The PDK used here is ASAP7 with modified .lib files: the timing, capacitance and power values were changed, while the .lef, .gds and wire RC files are unchanged. All results below are for the modified .lib, and differ from what the original PDK gives.

**config.mk**
```make
export PLATFORM = asap7
export DESIGN_NAME = program_loader_flat
export DESIGN_NICKNAME = d
export VERILOG_FILES = /design/src/rtl/program_loader_pkg.sv /design/src/rtl/program_loader_if.sv /design/src/rtl/program_loader_byte_assembler.sv /design/src/rtl/program_loader.sv /design/src/flat_wrapper.sv
export SDC_FILE = /design/constraint.sdc
export NUM_CORES = 1
export LEC_CHECK = 0
export BC_NLDM_LIB_FILES = /design/modified/asap7sc7p5t_AO_RVT_FF_nldm_211120.lib /design/modified/asap7sc7p5t_INVBUF_RVT_FF_nldm_220122.lib /design/modified/asap7sc7p5t_OA_RVT_FF_nldm_211120.lib /design/modified/asap7sc7p5t_SIMPLE_RVT_FF_nldm_211120.lib /design/modified/asap7sc7p5t_SEQ_RVT_FF_nldm_220123.lib
export BUFFER_PORTS_ARGS = -buffer_cell BUFx2_ASAP7_75t_R
export CELL_PAD_IN_SITES_DETAIL_PLACEMENT = 0
export CELL_PAD_IN_SITES_GLOBAL_PLACEMENT = 1
export CORE_MARGIN = 1
export CORE_UTILIZATION = 45
export CORNER = BC
export CTS_CLUSTER_DIAMETER = 20
export CTS_CLUSTER_SIZE = 28
export DETAILED_ROUTE_END_ITERATION = 7
export PLACE_DENSITY_LB_ADDON = 0.12
export SLEW_MARGIN = 15
export SYNTH_ARGS = -nofsm -noshare
export SYNTH_HDL_FRONTEND = slang
export SYNTH_SLANG_ARGS = --single-unit
```
**constraint.sdc**
```tcl
# times in ps, capacitances in fF
create_clock -name clk -period 470 [get_ports clk]
set_input_delay 94 -clock clk [delete_from_list [all_inputs] [get_ports clk]]
set_output_delay 94 -clock clk [all_outputs]
set_load 2 [all_outputs]
```
**src/rtl/program_loader_pkg.sv**
```systemverilog
// Shared types and constants for the program loader: FSM state encoding and
// the number of bytes that make up a header or a body word.
package program_loader_pkg;

    typedef enum logic [1:0] {
        ST_HEADER,
        ST_BODY,
        ST_DONE,
        ST_ERROR
    } loader_state_t;

    // Header and body words are both four big-endian bytes.
    localparam int HEADER_BYTES = 4;

endpackage

```
**src/rtl/program_loader_if.sv**
```systemverilog
// Byte-stream input and instruction-memory write port of the program loader.
// The master modport is the loader's view, the slave modport is its environment.
interface program_loader_if #(
    parameter int ADDR_WIDTH = 17
);
    logic                  rx_valid;
    logic [7:0]            rx_data;
    logic                  rearm;
    logic                  mem_we;
    logic [ADDR_WIDTH-1:0] mem_addr;
    logic [31:0]           mem_wdata;
    logic [ADDR_WIDTH-2:0] words_written;
    logic                  busy;
    logic                  done;
    logic                  error;

    modport master (
        input  rx_valid, rx_data, rearm,
        output mem_we, mem_addr, mem_wdata, words_written, busy, done, error
    );

    modport slave (
        output rx_valid, rx_data, rearm,
        input  mem_we, mem_addr, mem_wdata, words_written, busy, done, error
    );
endinterface

```
**src/rtl/program_loader_byte_assembler.sv**
```systemverilog
// Collects bytes into a big-endian 32-bit word; the completed word and its
// valid flag are presented combinationally alongside the fourth byte.
module byte_assembler
    import program_loader_pkg::*;
(
    input  logic        clk,
    input  logic        reset,
    input  logic        i_valid,
    input  logic [7:0]  i_byte,
    input  logic        i_clear,
    output logic [31:0] o_word,
    output logic        o_word_valid
);

    // Only the three most recent bytes need storage; the fourth arrives live.
    logic [23:0] r_shift;
    logic [1:0]  r_byte_cnt;

    always_ff @(posedge clk or posedge reset) begin
        if (reset) begin
            r_shift    <= '0;
            r_byte_cnt <= '0;
        end else if (i_clear) begin
            r_shift    <= '0;
            r_byte_cnt <= '0;
        end else if (i_valid) begin
            r_shift    <= {r_shift[15:0], i_byte};
            r_byte_cnt <= r_byte_cnt + 2'd1;
        end
    end

    assign o_word       = {r_shift, i_byte};
    assign o_word_valid = i_valid && !i_clear && (r_byte_cnt == 2'(HEADER_BYTES - 1));

endmodule

```
**src/rtl/program_loader.sv**
```systemverilog
// Writes a length-prefixed big-endian byte stream into instruction memory as
// 32-bit words and holds the core off (busy) until the image is complete.
module program_loader
    import program_loader_pkg::*;
#(
    parameter int ADDR_WIDTH = 17,
    parameter int MAX_WORDS  = 2 ** (ADDR_WIDTH - 2)
) (
    input logic             clk,
    input logic             reset,
    program_loader_if.master bus
);

    localparam logic [31:0]           MAX_WORDS_W = 32'(MAX_WORDS);
    localparam logic [ADDR_WIDTH-2:0] WW_ONE      = 1;

    loader_state_t         r_state;
    loader_state_t         w_next_state;
    logic [31:0]           r_n;
    logic [ADDR_WIDTH-2:0] r_words_written;
    logic                  r_mem_we;
    logic [ADDR_WIDTH-1:0] r_mem_addr;
    logic [31:0]           r_mem_wdata;

    logic        w_active;
    logic        w_rearm;
    logic        w_asm_valid;
    logic        w_word_valid;
    logic [31:0] w_word;
    logic        w_write;
    logic        w_latch_n;
    logic        w_last_word;

    // Bytes are ignored outside HEADER/BODY, and rearm only acts in DONE/ERROR.
    assign w_active    = (r_state == ST_HEADER) || (r_state == ST_BODY);
    assign w_rearm     = bus.rearm && !w_active;
    assign w_asm_valid = bus.rx_valid && w_active;
    assign w_last_word = ((32'(r_words_written) + 32'd1) == r_n);

    byte_assembler u_assembler (
        .clk          (clk),
        .reset        (reset),
        .i_valid      (w_asm_valid),
        .i_byte       (bus.rx_data),
        .i_clear      (w_rearm),
        .o_word       (w_word),
        .o_word_valid (w_word_valid)
    );

    always_ff @(posedge clk or posedge reset) begin
        if (reset) begin
            r_state <= ST_HEADER;
        end else begin
            r_state <= w_next_state;
        end
    end

    // The header length is judged at full 32-bit width so oversize counts never truncate.
    always_comb begin
        w_next_state = r_state;
        w_write      = 1'b0;
        w_latch_n    = 1'b0;
        case (r_state)
            ST_HEADER: begin
                if (w_word_valid) begin
                    w_latch_n = 1'b1;
                    if (w_word == 32'd0) begin
                        w_next_state = ST_DONE;
                    end else if (w_word > MAX_WORDS_W) begin
                        w_next_state = ST_ERROR;
                    end else begin
                        w_next_state = ST_BODY;
                    end
                end
            end
            ST_BODY: begin
                if (w_word_valid) begin
                    w_write = 1'b1;
                    if (w_last_word) begin
                        w_next_state = ST_DONE;
                    end
                end
            end
            ST_DONE, ST_ERROR: begin
                if (bus.rearm) begin
                    w_next_state = ST_HEADER;
                end
            end
            default: begin
                w_next_state = ST_HEADER;
            end
        endcase
    end

    always_ff @(posedge clk or posedge reset) begin
        if (reset) begin
            r_n             <= '0;
            r_words_written <= '0;
            r_mem_we        <= 1'b0;
            r_mem_addr      <= '0;
            r_mem_wdata     <= '0;
        end else begin
            r_mem_we <= w_write;
            if (w_latch_n) begin
                r_n <= w_word;
            end
            if (w_write) begin
                r_mem_addr      <= {r_words_written[ADDR_WIDTH-3:0], 2'b00};
                r_mem_wdata     <= w_word;
                r_words_written <= r_words_written + WW_ONE;
            end
            if (w_rearm) begin
                r_n             <= '0;
                r_words_written <= '0;
            end
        end
    end

    assign bus.mem_we        = r_mem_we;
    assign bus.mem_addr      = r_mem_addr;
    assign bus.mem_wdata     = r_mem_wdata;
    assign bus.words_written = r_words_written;
    assign bus.busy          = w_active;
    assign bus.done          = (r_state == ST_DONE);
    assign bus.error         = (r_state == ST_ERROR);

endmodule

```
**src/flat_wrapper.sv**
```systemverilog
// flat-port wrapper written by rule: the top's interface ports become plain ports
module program_loader_flat import program_loader_pkg::*;
#(
    parameter int ADDR_WIDTH = 17,
    parameter int MAX_WORDS  = 2 ** (ADDR_WIDTH - 2)
)
  (clk, reset, bus_rx_valid, bus_rx_data, bus_rearm, bus_mem_we, bus_mem_addr, bus_mem_wdata, bus_words_written, bus_busy, bus_done, bus_error);
  program_loader_if #(.ADDR_WIDTH(ADDR_WIDTH)) bus_i ();
  input logic clk;
  input logic reset;
  input wire logic [$bits(bus_i.rx_valid)-1:0] bus_rx_valid;
  input wire logic [$bits(bus_i.rx_data)-1:0] bus_rx_data;
  input wire logic [$bits(bus_i.rearm)-1:0] bus_rearm;
  output wire logic [$bits(bus_i.mem_we)-1:0] bus_mem_we;
  output wire logic [$bits(bus_i.mem_addr)-1:0] bus_mem_addr;
  output wire logic [$bits(bus_i.mem_wdata)-1:0] bus_mem_wdata;
  output wire logic [$bits(bus_i.words_written)-1:0] bus_words_written;
  output wire logic [$bits(bus_i.busy)-1:0] bus_busy;
  output wire logic [$bits(bus_i.done)-1:0] bus_done;
  output wire logic [$bits(bus_i.error)-1:0] bus_error;
  assign bus_i.rx_valid = bus_rx_valid;
  assign bus_i.rx_data = bus_rx_data;
  assign bus_i.rearm = bus_rearm;
  assign bus_mem_we = bus_i.mem_we;
  assign bus_mem_addr = bus_i.mem_addr;
  assign bus_mem_wdata = bus_i.mem_wdata;
  assign bus_words_written = bus_i.words_written;
  assign bus_busy = bus_i.busy;
  assign bus_done = bus_i.done;
  assign bus_error = bus_i.error;
  program_loader #(.ADDR_WIDTH(ADDR_WIDTH), .MAX_WORDS(MAX_WORDS)) u_core (.clk(clk), .reset(reset), .bus(bus_i));
endmodule
```
**asap7_excerpts/config.mk**
```make
# Some lines of asap7/config.mk
# A value set with ?= is a default, which the design's own settings replace.
export DONT_USE_CELLS          = *x1p*_ASAP7* *xp*_ASAP7*
export DONT_USE_CELLS          += SDF* ICG*
export IO_PLACER_H             ?= M4
export IO_PLACER_V             ?= M5
export PLACE_DENSITY ?= 0.60
export MIN_ROUTING_LAYER       ?= M2
export MIN_CLK_ROUTING_LAYER   ?= M4
export MAX_ROUTING_LAYER       ?= M7
```
**asap7_excerpts/tech.lef**
```lef
# Some lines of asap7/lef/asap7_tech_1x_201209.lef
LAYER M2
  TYPE ROUTING ;
  DIRECTION HORIZONTAL ;
  WIDTH 0.018 ;
  PITCH 0.045 0.036 ;
END M2
LAYER M3
  TYPE ROUTING ;
  DIRECTION VERTICAL ;
  PITCH 0.036 ;
  WIDTH 0.018 ;
END M3
LAYER M4
  TYPE ROUTING ;
  DIRECTION HORIZONTAL ;
  PITCH 0.048 ;
  WIDTH 0.024 ;
END M4
LAYER M5
  TYPE ROUTING ;
  DIRECTION VERTICAL ;
  PITCH 0.048 ;
  WIDTH 0.024 ;
END M5
LAYER M6
  TYPE ROUTING ;
  DIRECTION HORIZONTAL ;
  PITCH 0.064 ;
  WIDTH 0.032 ;
END M6
LAYER M7
  TYPE ROUTING ;
  DIRECTION VERTICAL ;
  PITCH 0.064 ;
  WIDTH 0.032 ;
  TYPE ROUTING ;
  DIRECTION VERTICAL ;
END M7
# Some lines of asap7/lef/asap7sc7p5t_28_R_1x_220121a.lef
SITE asap7sc7p5t
  CLASS CORE ;
  SIZE 0.054 BY 0.270 ;
END asap7sc7p5t
```
**asap7_excerpts/setRC.tcl**
```tcl
# Some lines of asap7/setRC.tcl
# Resistance in kohm and capacitance in fF, per um of wire. Final timing uses extracted values instead.
set_layer_rc -layer M2 -resistance 4.62311E-02 -capacitance 1.84542E-01
set_layer_rc -layer M3 -resistance 3.63251E-02 -capacitance 1.53955E-01
set_layer_rc -layer M4 -resistance 2.03083E-02 -capacitance 1.89434E-01
set_layer_rc -layer M5 -resistance 1.93005E-02 -capacitance 1.71593E-01
set_layer_rc -layer M6 -resistance 1.18619E-02 -capacitance 1.76146E-01
set_layer_rc -layer M7 -resistance 1.25311E-02 -capacitance 1.47030E-01
set_wire_rc -signal -resistance 3.23151E-02 -capacitance 1.73323E-01
set_wire_rc -clock -resistance 5.13971E-02 -capacitance 1.44549E-01
```
**asap7_excerpts/modified/cells.lib**
```liberty
/* modified .lib: these are not the original PDK's values */
/* An excerpt, not the whole library; the values are the modified ones that the flow read. It holds,
   for a selection of cell families, the type with the most instances after synthesis. It also
   covers part of the worst setup path after synthesis. Some of that path's arcs have their delay
   table, with only the index points near the path's slews and loads. The other tables are samples,
   cut to their first index points. Units and nominal conditions, the same in each file, are given
   once. Other cells, attributes and tables are omitted. */
/* /design/modified/asap7sc7p5t_AO_RVT_FF_nldm_211120.lib (modified) */
library (asap7sc7p5t_AO_RVT_FF_nldm_211120) {
  delay_model : table_lookup;
  capacitive_load_unit (1,ff);
  leakage_power_unit : "1pW";
  time_unit : "1ps";
  voltage_unit : "1V";
  nom_voltage : 0.77;
  lu_table_template (delay_template_7x7_x1) {
    variable_1 : input_net_transition;
    variable_2 : total_output_net_capacitance;
  }
  cell (AO21x1_ASAP7_75t_R) {
    area : 0.08748;
    leakage_power () {
      value : 216.52;
    }
    pin (Y) {
      direction : output;
      function : "(A1 * A2) + (B)";
      timing () {
        related_pin : "A1";
        timing_sense : positive_unate;
        timing_type : combinational;
        cell_rise (delay_template_7x7_x1) {
          index_1 ("5, 10, 20");
          index_2 ("0.72, 1.44");
          values ( \
            "6.39886, 7.57931", \
            "6.85448, 8.03686", \
            "7.60885, 8.81286" \
          );
        }
      }
    }
    pin (A1) {
      direction : input;
      capacitance : 0.663409;
      rise_capacitance : 0.663409;
      fall_capacitance : 0.654409;
    }
    pin (A2) {
      direction : input;
      capacitance : 0.678565;
      rise_capacitance : 0.678565;
      fall_capacitance : 0.678381;
    }
    pin (B) {
      direction : input;
      capacitance : 0.678875;
      rise_capacitance : 0.670695;
      fall_capacitance : 0.678875;
    }
  }
}
/* /design/modified/asap7sc7p5t_INVBUF_RVT_FF_nldm_220122.lib (modified) */
library (asap7sc7p5t_INVBUF_RVT_FF_nldm_211120) {
  lu_table_template (delay_template_7x7_x1) {
    variable_1 : input_net_transition;
    variable_2 : total_output_net_capacitance;
  }
  cell (BUFx2_ASAP7_75t_R) {
    area : 0.0729;
    leakage_power () {
      value : 188.744;
    }
    pin (Y) {
      direction : output;
      function : "A";
      timing () {
        related_pin : "A";
        timing_sense : positive_unate;
        timing_type : combinational;
        cell_fall (delay_template_7x7_x1) {
          index_1 ("5, 10, 20");
          index_2 ("5.76, 11.52");
          values ( \
            "15.1484, 20.5631", \
            "16.4044, 21.8175", \
            "18.8513, 24.2315" \
          );
        }
      }
    }
    pin (A) {
      direction : input;
      capacitance : 0.530879;
      rise_capacitance : 0.530879;
      fall_capacitance : 0.53057;
    }
  }
  cell (INVx1_ASAP7_75t_R) {
    area : 0.04374;
    leakage_power () {
      value : 48.5981;
    }
    pin (Y) {
      direction : output;
      function : "!A";
      timing () {
        related_pin : "A";
        timing_sense : negative_unate;
        timing_type : combinational;
        cell_rise (delay_template_7x7_x1) {
          index_1 ("5, 10, 20");
          index_2 ("0.72, 1.44");
          values ( \
            "4.37585, 6.03971", \
            "5.62111, 7.45655", \
            "7.38339, 9.82141" \
          );
        }
      }
    }
    pin (A) {
      direction : input;
      capacitance : 0.485438;
      rise_capacitance : 0.485411;
      fall_capacitance : 0.485438;
    }
  }
}
/* /design/modified/asap7sc7p5t_OA_RVT_FF_nldm_211120.lib (modified) */
library (asap7sc7p5t_OA_RVT_FF_nldm_211120) {
  lu_table_template (delay_template_7x7_x1) {
    variable_1 : input_net_transition;
    variable_2 : total_output_net_capacitance;
  }
  power_lut_template (power_template_7x7_x1) {
    variable_1 : input_transition_time;
    variable_2 : total_output_net_capacitance;
  }
  cell (OA21x2_ASAP7_75t_R) {
    area : 0.10206;
    leakage_power () {
      value : 278.224;
    }
    pin (Y) {
      direction : output;
      function : "(A1 * B) + (A2 * B)";
      timing () {
        related_pin : "A2";
        timing_sense : positive_unate;
        timing_type : combinational;
        cell_rise (delay_template_7x7_x1) {
          index_1 ("5, 10, 20, 40");
          index_2 ("1.44, 2.88");
          values ( \
            "14.4536, 16.866", \
            "15.763, 18.175", \
            "18.3529, 20.7586", \
            "21.8962, 24.3647" \
          );
        }
      }
      internal_power () {
        related_pin : "B";
        when : "(!A1 * A2)";
        rise_power (power_template_7x7_x1) {
          index_1 ("5, 10, 20");
          index_2 ("1.44, 2.88, 5.76");
          values ( \
            "0.168036, 0.175812, 0.184478", \
            "0.16347, 0.17073, 0.179856", \
            "0.159789, 0.164985, 0.168185" \
          );
        }
      }
    }
    pin (A1) {
      direction : input;
      capacitance : 0.451401;
      rise_capacitance : 0.445388;
      fall_capacitance : 0.451401;
    }
    pin (A2) {
      direction : input;
      capacitance : 0.473398;
      rise_capacitance : 0.473398;
      fall_capacitance : 0.473347;
    }
    pin (B) {
      direction : input;
      capacitance : 0.464514;
      rise_capacitance : 0.464514;
      fall_capacitance : 0.459354;
    }
  }
}
/* /design/modified/asap7sc7p5t_SIMPLE_RVT_FF_nldm_211120.lib (modified) */
library (asap7sc7p5t_SIMPLE_RVT_FF_nldm_250407) {
  lu_table_template (delay_template_7x7) {
    variable_1 : input_net_transition;
    variable_2 : total_output_net_capacitance;
  }
  power_lut_template (power_template_7x7) {
    variable_1 : input_transition_time;
    variable_2 : total_output_net_capacitance;
  }
  cell (AND4x1_ASAP7_75t_R) {
    area : 0.10206;
    cell_leakage_power : 77.8867;
    leakage_power () {
      value : 77.8867;
    }
    pin (Y) {
      direction : output;
      function : "(A * B * C * D)";
      timing () {
        related_pin : "A";
        timing_sense : positive_unate;
        timing_type : combinational;
        cell_rise (delay_template_7x7) {
          index_1 ("5, 10");
          index_2 ("0.72, 1.44");
          values ( \
            "15.4178, 17.7549", \
            "16.3554, 18.6915" \
          );
        }
      }
    }
    pin (A) {
      direction : input;
      capacitance : 0.677318;
      rise_capacitance : 0.67608;
      fall_capacitance : 0.677318;
    }
    pin (B) {
      direction : input;
      capacitance : 0.632275;
      rise_capacitance : 0.632275;
      fall_capacitance : 0.621415;
    }
    pin (C) {
      direction : input;
      capacitance : 0.630474;
      rise_capacitance : 0.630474;
      fall_capacitance : 0.618651;
    }
    pin (D) {
      direction : input;
      capacitance : 0.648958;
      rise_capacitance : 0.648958;
      fall_capacitance : 0.636383;
    }
  }
  cell (NAND2x1_ASAP7_75t_R) {
    area : 0.08748;
    cell_leakage_power : 162.111;
    leakage_power () {
      value : 162.111;
    }
    pin (Y) {
      direction : output;
      function : "(!A) + (!B)";
      timing () {
        related_pin : "B";
        timing_sense : negative_unate;
        timing_type : combinational;
        cell_fall (delay_template_7x7) {
          index_1 ("5, 10");
          index_2 ("5.76, 11.52, 23.04");
          values ( \
            "7.7005, 13.497, 25.0837", \
            "8.45745, 14.2722, 25.8456" \
          );
        }
      }
      internal_power () {
        related_pin : "B";
        rise_power (power_template_7x7) {
          index_1 ("5, 10, 20");
          index_2 ("0.72, 1.44, 2.88");
          values ( \
            "0.191654, 0.20954, 0.225905", \
            "0.1748, 0.190318, 0.208367", \
            "0.168841, 0.178125, 0.190579" \
          );
        }
      }
    }
    pin (A) {
      direction : input;
      capacitance : 0.830815;
      rise_capacitance : 0.830815;
      fall_capacitance : 0.804889;
    }
    pin (B) {
      direction : input;
      capacitance : 0.832023;
      rise_capacitance : 0.830784;
      fall_capacitance : 0.832023;
    }
  }
  cell (NOR2x1_ASAP7_75t_R) {
    area : 0.08748;
    cell_leakage_power : 117.435;
    leakage_power () {
      value : 117.435;
    }
    pin (Y) {
      direction : output;
      function : "(!A * !B)";
      timing () {
        related_pin : "A";
        timing_sense : negative_unate;
        timing_type : combinational;
        cell_rise (delay_template_7x7) {
          index_1 ("5, 10, 20");
          index_2 ("0.72, 1.44, 2.88");
          values ( \
            "5.21697, 6.66946, 9.51034", \
            "6.15405, 7.6529, 10.508", \
            "7.36131, 9.14835, 12.3208" \
          );
        }
      }
    }
    pin (A) {
      direction : input;
      capacitance : 0.969602;
      rise_capacitance : 0.936948;
      fall_capacitance : 0.969602;
    }
    pin (B) {
      direction : input;
      capacitance : 0.982729;
      rise_capacitance : 0.982729;
      fall_capacitance : 0.980985;
    }
  }
  cell (OR3x1_ASAP7_75t_R) {
    area : 0.08748;
    cell_leakage_power : 172.552;
    leakage_power () {
      value : 172.552;
    }
    pin (Y) {
      direction : output;
      function : "(A) + (B) + (C)";
      timing () {
        related_pin : "C";
        timing_sense : positive_unate;
        timing_type : combinational;
        cell_fall (delay_template_7x7) {
          index_1 ("5, 10, 20");
          index_2 ("1.44, 2.88, 5.76");
          values ( \
            "11.6039, 13.8187, 17.6569", \
            "12.0633, 14.2775, 18.1185", \
            "12.9425, 15.1578, 19.0022" \
          );
        }
      }
    }
    pin (A) {
      direction : input;
      capacitance : 0.607936;
      rise_capacitance : 0.607936;
      fall_capacitance : 0.606794;
    }
    pin (B) {
      direction : input;
      capacitance : 0.570264;
      rise_capacitance : 0.559358;
      fall_capacitance : 0.570264;
    }
    pin (C) {
      direction : input;
      capacitance : 0.601029;
      rise_capacitance : 0.588842;
      fall_capacitance : 0.601029;
    }
  }
  cell (TIEHIx1_ASAP7_75t_R) {
    area : 0.04374;
    cell_leakage_power : 1.75564;
    leakage_power () {
      value : 1.75564;
    }
    pin (H) {
      direction : output;
      function : "1";
    }
  }
  cell (XNOR2x2_ASAP7_75t_R) {
    area : 0.16038;
    cell_leakage_power : 291.75;
    leakage_power () {
      value : 291.75;
    }
    pin (Y) {
      direction : output;
      function : "(A * B) + (!A * !B)";
      timing () {
        related_pin : "A";
        timing_sense : non_unate;
        timing_type : combinational;
        cell_rise (delay_template_7x7) {
          index_1 ("5, 10, 20");
          index_2 ("1.44, 2.88");
          values ( \
            "18.8691, 20.9325", \
            "19.9205, 21.9888", \
            "21.7607, 23.8263" \
          );
        }
      }
    }
    pin (A) {
      direction : input;
      capacitance : 1.09306;
      rise_capacitance : 1.08659;
      fall_capacitance : 1.09306;
    }
    pin (B) {
      direction : input;
      capacitance : 1.02448;
      rise_capacitance : 1.02448;
      fall_capacitance : 0.927399;
    }
  }
}
/* /design/modified/asap7sc7p5t_SEQ_RVT_FF_nldm_220123.lib (modified) */
library (asap7sc7p5t_SEQ_RVT_FF_nldm_220123) {
  lu_table_template (delay_template_7x7) {
    variable_1 : input_net_transition;
    variable_2 : total_output_net_capacitance;
  }
  power_lut_template (passive_power_template_7x1) {
    variable_1 : input_transition_time;
  }
  cell (DFFASRHQNx1_ASAP7_75t_R) {
    area : 0.37908;
    leakage_power () {
      value : 308.887;
    }
    pin (QN) {
      direction : output;
      function : "IQN";
      timing () {
        related_pin : "CLK";
        timing_sense : non_unate;
        timing_type : rising_edge;
        cell_rise (delay_template_7x7) {
          index_1 ("5, 10");
          index_2 ("0.72, 1.44, 2.88");
          values ( \
            "31.7718, 34.8092, 39.8226", \
            "33.0747, 36.1209, 41.1367" \
          );
        }
      }
    }
    pin (CLK) {
      direction : input;
      capacitance : 0.452837;
      rise_capacitance : 0.452837;
      fall_capacitance : 0.452662;
      internal_power () {
        when : "(!D * !RESETN * !SETN * !QN)";
        rise_power (passive_power_template_7x1) {
          index_1 ("5, 10");
          values ( \
            "0.41478, 0.408778" \
          );
        }
      }
    }
    pin (D) {
      direction : input;
      capacitance : 0.561086;
      rise_capacitance : 0.561086;
      fall_capacitance : 0.55846;
    }
    pin (RESETN) {
      direction : input;
      capacitance : 0.722618;
      rise_capacitance : 0.722618;
      fall_capacitance : 0.720273;
    }
    pin (SETN) {
      direction : input;
      capacitance : 1.04801;
      rise_capacitance : 1.0459;
      fall_capacitance : 1.04801;
    }
    ff (IQN,IQNN) {
      clear : "!SETN";
      clocked_on : "CLK";
      next_state : "!D";
      preset : "!RESETN";
    }
  }
}
```
The following results are with the modified .lib, not the original.
* Cells and area after synthesis, for the excerpt's cell types *
instances and area
  cell                           number  total area (µm²)
  DFFASRHQNx1                    124     47.006
  INVx1                          81      3.543
  OA21x2                         61      6.226
  NAND2x1                        45      3.937
  BUFx2                          45      3.280
  OR3x1                          44      3.849
  AO21x1                         17      1.487
  XNOR2x2                        15      2.406
  AND4x1                         10      1.021
  NOR2x1                         9       0.787
  TIEHIx1                        1       0.044
  types not in the excerpt (25)  147     18.181
  total                          599     91.767

* Slew, load and delay along the worst setup path after synthesis *
OpenSTA, ideal clock, no wires.

start of the path
  path type = input-to-reg
  input arrival = 94.0 ps

arc by arc
  cell     arc      edges         input transition (ps)  fanout  load (fF)  cell delay (ps)  output arrival (ps)
  NAND2x1  B -> Y   rise -> fall  0.0                    10      6.19       7.4              101.4
  OR3x1    C -> Y   fall -> fall  16.9                   4       2.08       13.7             115.0
  OR2x2    B -> Y   fall -> fall  8.0                    1       0.53       8.1              123.1
  BUFx2    A -> Y   fall -> fall  3.0                    10      6.98       15.8             138.9
  INVx1    A -> Y   fall -> rise  15.8                   2       1.06       7.7              146.6
  BUFx2    A -> Y   rise -> rise  9.2                    10      5.57       15.8             162.4
  BUFx2    A -> Y   rise -> rise  15.1                   10      7.36       19.0             181.4
  OA21x2   A2 -> Y  rise -> rise  19.3                   1       0.56       16.7             198.1

end of the path
  arrival = 198.1 ps
  required time = 457.4 ps
  setup slack = 259.3 ps

The following results are with the modified .lib, not the original.
==> flow_metrics.env <==
export IMPL_tns_ps=0
export IMPL_combPwrFrac=0.284
export IMPL_cts_buffers=17
export IMPL_setup_worst_path_end_class="flop"
export IMPL_synth_top_area_frac=0.512
export IMPL_drv_cap=0
export IMPL_ys_seq_area_frac=0.512
export IMPL_min_period_ps=262
export IMPL_ant_nets=0
export IMPL_rsz0062_at_grt="no"
export IMPL_path_buf_inv=3
export IMPL_cts_tree="done"
export IMPL_r2r_start="u_core.r_state[1]$_DFFE_PP0P_"
export IMPL_die_area_um2=265
export IMPL_p_int_mw=1.09
export IMPL_ios=81
export IMPL_cts_sinks=124
export IMPL_cp_slowest_cell="OR3x1"
export IMPL_syn_avg_cell_area_um2=0.153
export IMPL_synthCells=599
export IMPL_vias=6179
export IMPL_critPathLaunchType="input port"
export IMPL_grt_max_degree=64
export IMPL_synth_seq_cells=124
export IMPL_path_class="in -> reg"
export IMPL_grt_pass1_vias=5638
export IMPL_path_cells="BUFx2, NAND2x1, OR3x1, OR2x2, INVx1, BUFx3, OA21x2, OA21x2, AO21x1"
export IMPL_synthTopCellsByArea="DFFASRHQNx1, OA21x2, OAI22x1"
export IMPL_netSwitchingPower_mw=0.441
export IMPL_drc_errors=0
export IMPL_fill_cells=1124
export IMPL_dpl_hpwl_mm=1.34
export IMPL_grt_pass1_wl_mm=2.97
export IMPL_cp_startpoint="bus_rx_valid"
export IMPL_synth_common_cells="DFFASRHQNx1, INVx1, OA21x2"
export IMPL_start_util=0.460
export IMPL_clockBufferDepth=2
export IMPL_min_from="u_core.bus.mem_addr[2]$_DFFE_PP0P_"
export IMPL_min_to="u_core.bus.mem_addr[2]$_DFFE_PP0P_"
export IMPL_wire_per_inst_um=2.15
export IMPL_finalMaxSlewViolations=0
export IMPL_gp_congestion=0.580
export IMPL_cts_clk_slew_worst_paths_ps=8
export IMPL_htreeDepth=4
export IMPL_synth_cell_types=36
export IMPL_die_x_um=16.3
export IMPL_clkPwrFrac=0.254
export IMPL_synth_largest_area_cell="DFFASRHQNx1"
export IMPL_drive_above_1_share=0.284
export IMPL_seq_power_share=0.462
export IMPL_fp_dieH_um=16.3
export IMPL_globalRouteOverflowTotal=0
export IMPL_r2r_end="u_core.bus.words_written[10]$_DFFE_PP0P_"
export IMPL_grt_use_total=0.0885
export IMPL_cts_root_buf="BUFx4"
export IMPL_hp_class="reg -> reg"
export IMPL_hold_violations=0
export IMPL_cts_setup_buffers=0
export IMPL_diodes=0
export IMPL_cp_common_cell="OA21x2"
export IMPL_rrSetupSlack_ps=211
export IMPL_cellLeakagePower_nw=108
export IMPL_worst_pin_slew_ps=210
export IMPL_slowest_delay_ps=36
export IMPL_async_flop_share=1.00
export IMPL_ir_worst_vdd_mv=3.46
export IMPL_fin_nets=784
export IMPL_cts_repair_resized=0
export IMPL_dr_pass1_iters=3
export IMPL_min_delay_path_depth=1
export IMPL_placement_rows=52
export IMPL_yosysMostFrequentCell="DFFASRHQNx1"
export IMPL_io_buffer_count=78
export IMPL_crit_required_ps=499
export IMPL_finClkSkew_ps=3.47
export IMPL_clock_latency_ps=46
export IMPL_via_per_inst=6.96
export IMPL_cp_arrival_ps=291
export IMPL_critPathTopFamily="simple AND/OR/NAND/NOR gates"
export IMPL_drt_first_iter_violations=198
export IMPL_timing_slew_headroom=0.345
export IMPL_netSwitchingFraction=0.288
export IMPL_multiInputGateArea_um2=37.1
export IMPL_ys_warn_count=1
export IMPL_final_util=0.536
export IMPL_routed_wl_mm=1.91
export IMPL_run_status="completed"
export IMPL_syn_cell_area_um2=91.8
export IMPL_r2r_cells=8
export IMPL_ys_flop_type="DFFASRHQNx1"
export IMPL_powerDensity_mw_per_mm2=14300
export IMPL_timing_fmax_mhz=3820
export IMPL_crit_fanout=44
export IMPL_coreArea_um2=199
export IMPL_regArea_um2=47.0
export IMPL_syn_to_final_growth_pct=16.6
export IMPL_period_share=0.556
export IMPL_hold_buffers=0
export IMPL_finalSetupViolations=0
[cell type report]
type	count	area share
Clock buffer	17	0.0315
Clock inverter	14	0.0127
Tap cell	104	0.0284
Tie cell	126	0.0515
Timing Repair Buffer	81	0.0562
Multi-Input combinational cell	341	0.347
Inverter	81	0.0333
Sequential cell	124	0.439
[worst reg2reg max path: cells and delay by family, from the launching register on]
kind | cells | stage delay, ps
buf+inv | 2 | 36
flops | 1 | 51
compound gates | 3 | 55
simple gates | 3 | 113
[per-layer routing]
layer / vias to the layer above / routed length (µm) / track usage
M1: 2238 / - / -
M2: 3532 / 785 / 0.214
M3: 346 / 914 / 0.171
M4: 63 / 158 / 0.0301
M5: 0 / 50 / 0.0196
M6: 0 / 0 / 0
M7: - / 0 / 0
[power groups by stage]
| stage | combinational, mW | sequential, mW | clock (mW) |
|---|---|---|---|
| 2_1_floorplan | 0.345 | 0.683 | 0 |
| 3_3_place_gp | 0.435 | 0.713 | 0 |
| 3_5_place_dp | 0.438 | 0.715 | 0 |
| 4_1_cts | 0.440 | 0.707 | 0.392 |
| 5_1_grt | 0.458 | 0.713 | 0.405 |
| 6_report | 0.435 | 0.707 | 0.389 |
[worst max path at each step]
stage                                               endpoint  cells after the start
CTS                                                 bus_done                      2
detailed placement  u_core.bus.words_written[10]$_DFFE_PP0P_                      9
global route                                        bus_done                      2
global placement    u_core.bus.words_written[10]$_DFFE_PP0P_                      9
floorplan                u_core.bus.mem_addr[10]$_DFFE_PP0P_                      1
finish              u_core.bus.words_written[10]$_DFFE_PP0P_                      9
[cell families (layout without fill, tap and decap cells)]
kind of cell | Yosys count | in the layout | share of synthesized area
flip-flops | 124 | 124 | 0.512
XOR/XNOR | 21 | 21 | 0.0369
AND/OR/NAND/NOR | 158 | 158 | 0.162
other | 2 | 126 | 0.000953
buffers and inverters | 132 | 193 | 0.0823
AO/OA/AOI/OAI | 162 | 162 | 0.205
[stage by stage]
step / instances / hold slack, ps / worst slack (ps) / power [mW] / cell area [µm²]
6_report: 888 / 29.8 / 208 / 1.53 / 107
5_1_grt: 888 / 30.8 / 202 / 1.58 / 107
4_1_cts: 888 / 30.0 / 209 / 1.54 / 107
3_5_place_dp: 857 / 29.8 / 174 / 1.15 / 102
3_3_place_gp: 857 / 29.9 / 175 / 1.15 / 102
2_1_floorplan: 723 / 28.8 / 199 / 1.03 / 97.2
[state kept, by name (all words and copies together) (netlist names)]
signal and flops:
u_core.bus.mem_wdata 32, u_core.r_n 32, u_core.u_assembler.r_shift 24, u_core.bus.words_written 16, u_core.bus.mem_addr 15, u_core.r_state 2, u_core.u_assembler.r_byte_cnt 2, u_core.bus.mem_we 1
[layout by cell type (no fill, tap or decap), types with 3 or more instances in the layout]
master	count
AND2x2	9
AND3x1	7
AND4x1	10
AND5x1	6
AO21x1	17
AOI21x1	5
BUFx10	16
BUFx2	78
DFFASRHQNx1	124
INVx1	82
INVx2	3
INVx3	3
INVx5	4
NAND2x1	45
NOR2x1	9
NOR3x1	4
OA211x2	10
OA21x2	61
OAI21x1	28
OAI22x1	33
OR2x2	7
OR3x1	44
OR4x1	9
OR5x1	4
TIEHIx1	124
XNOR2x2	15
XOR2x2	5
(Power assumes the default switching activity.)
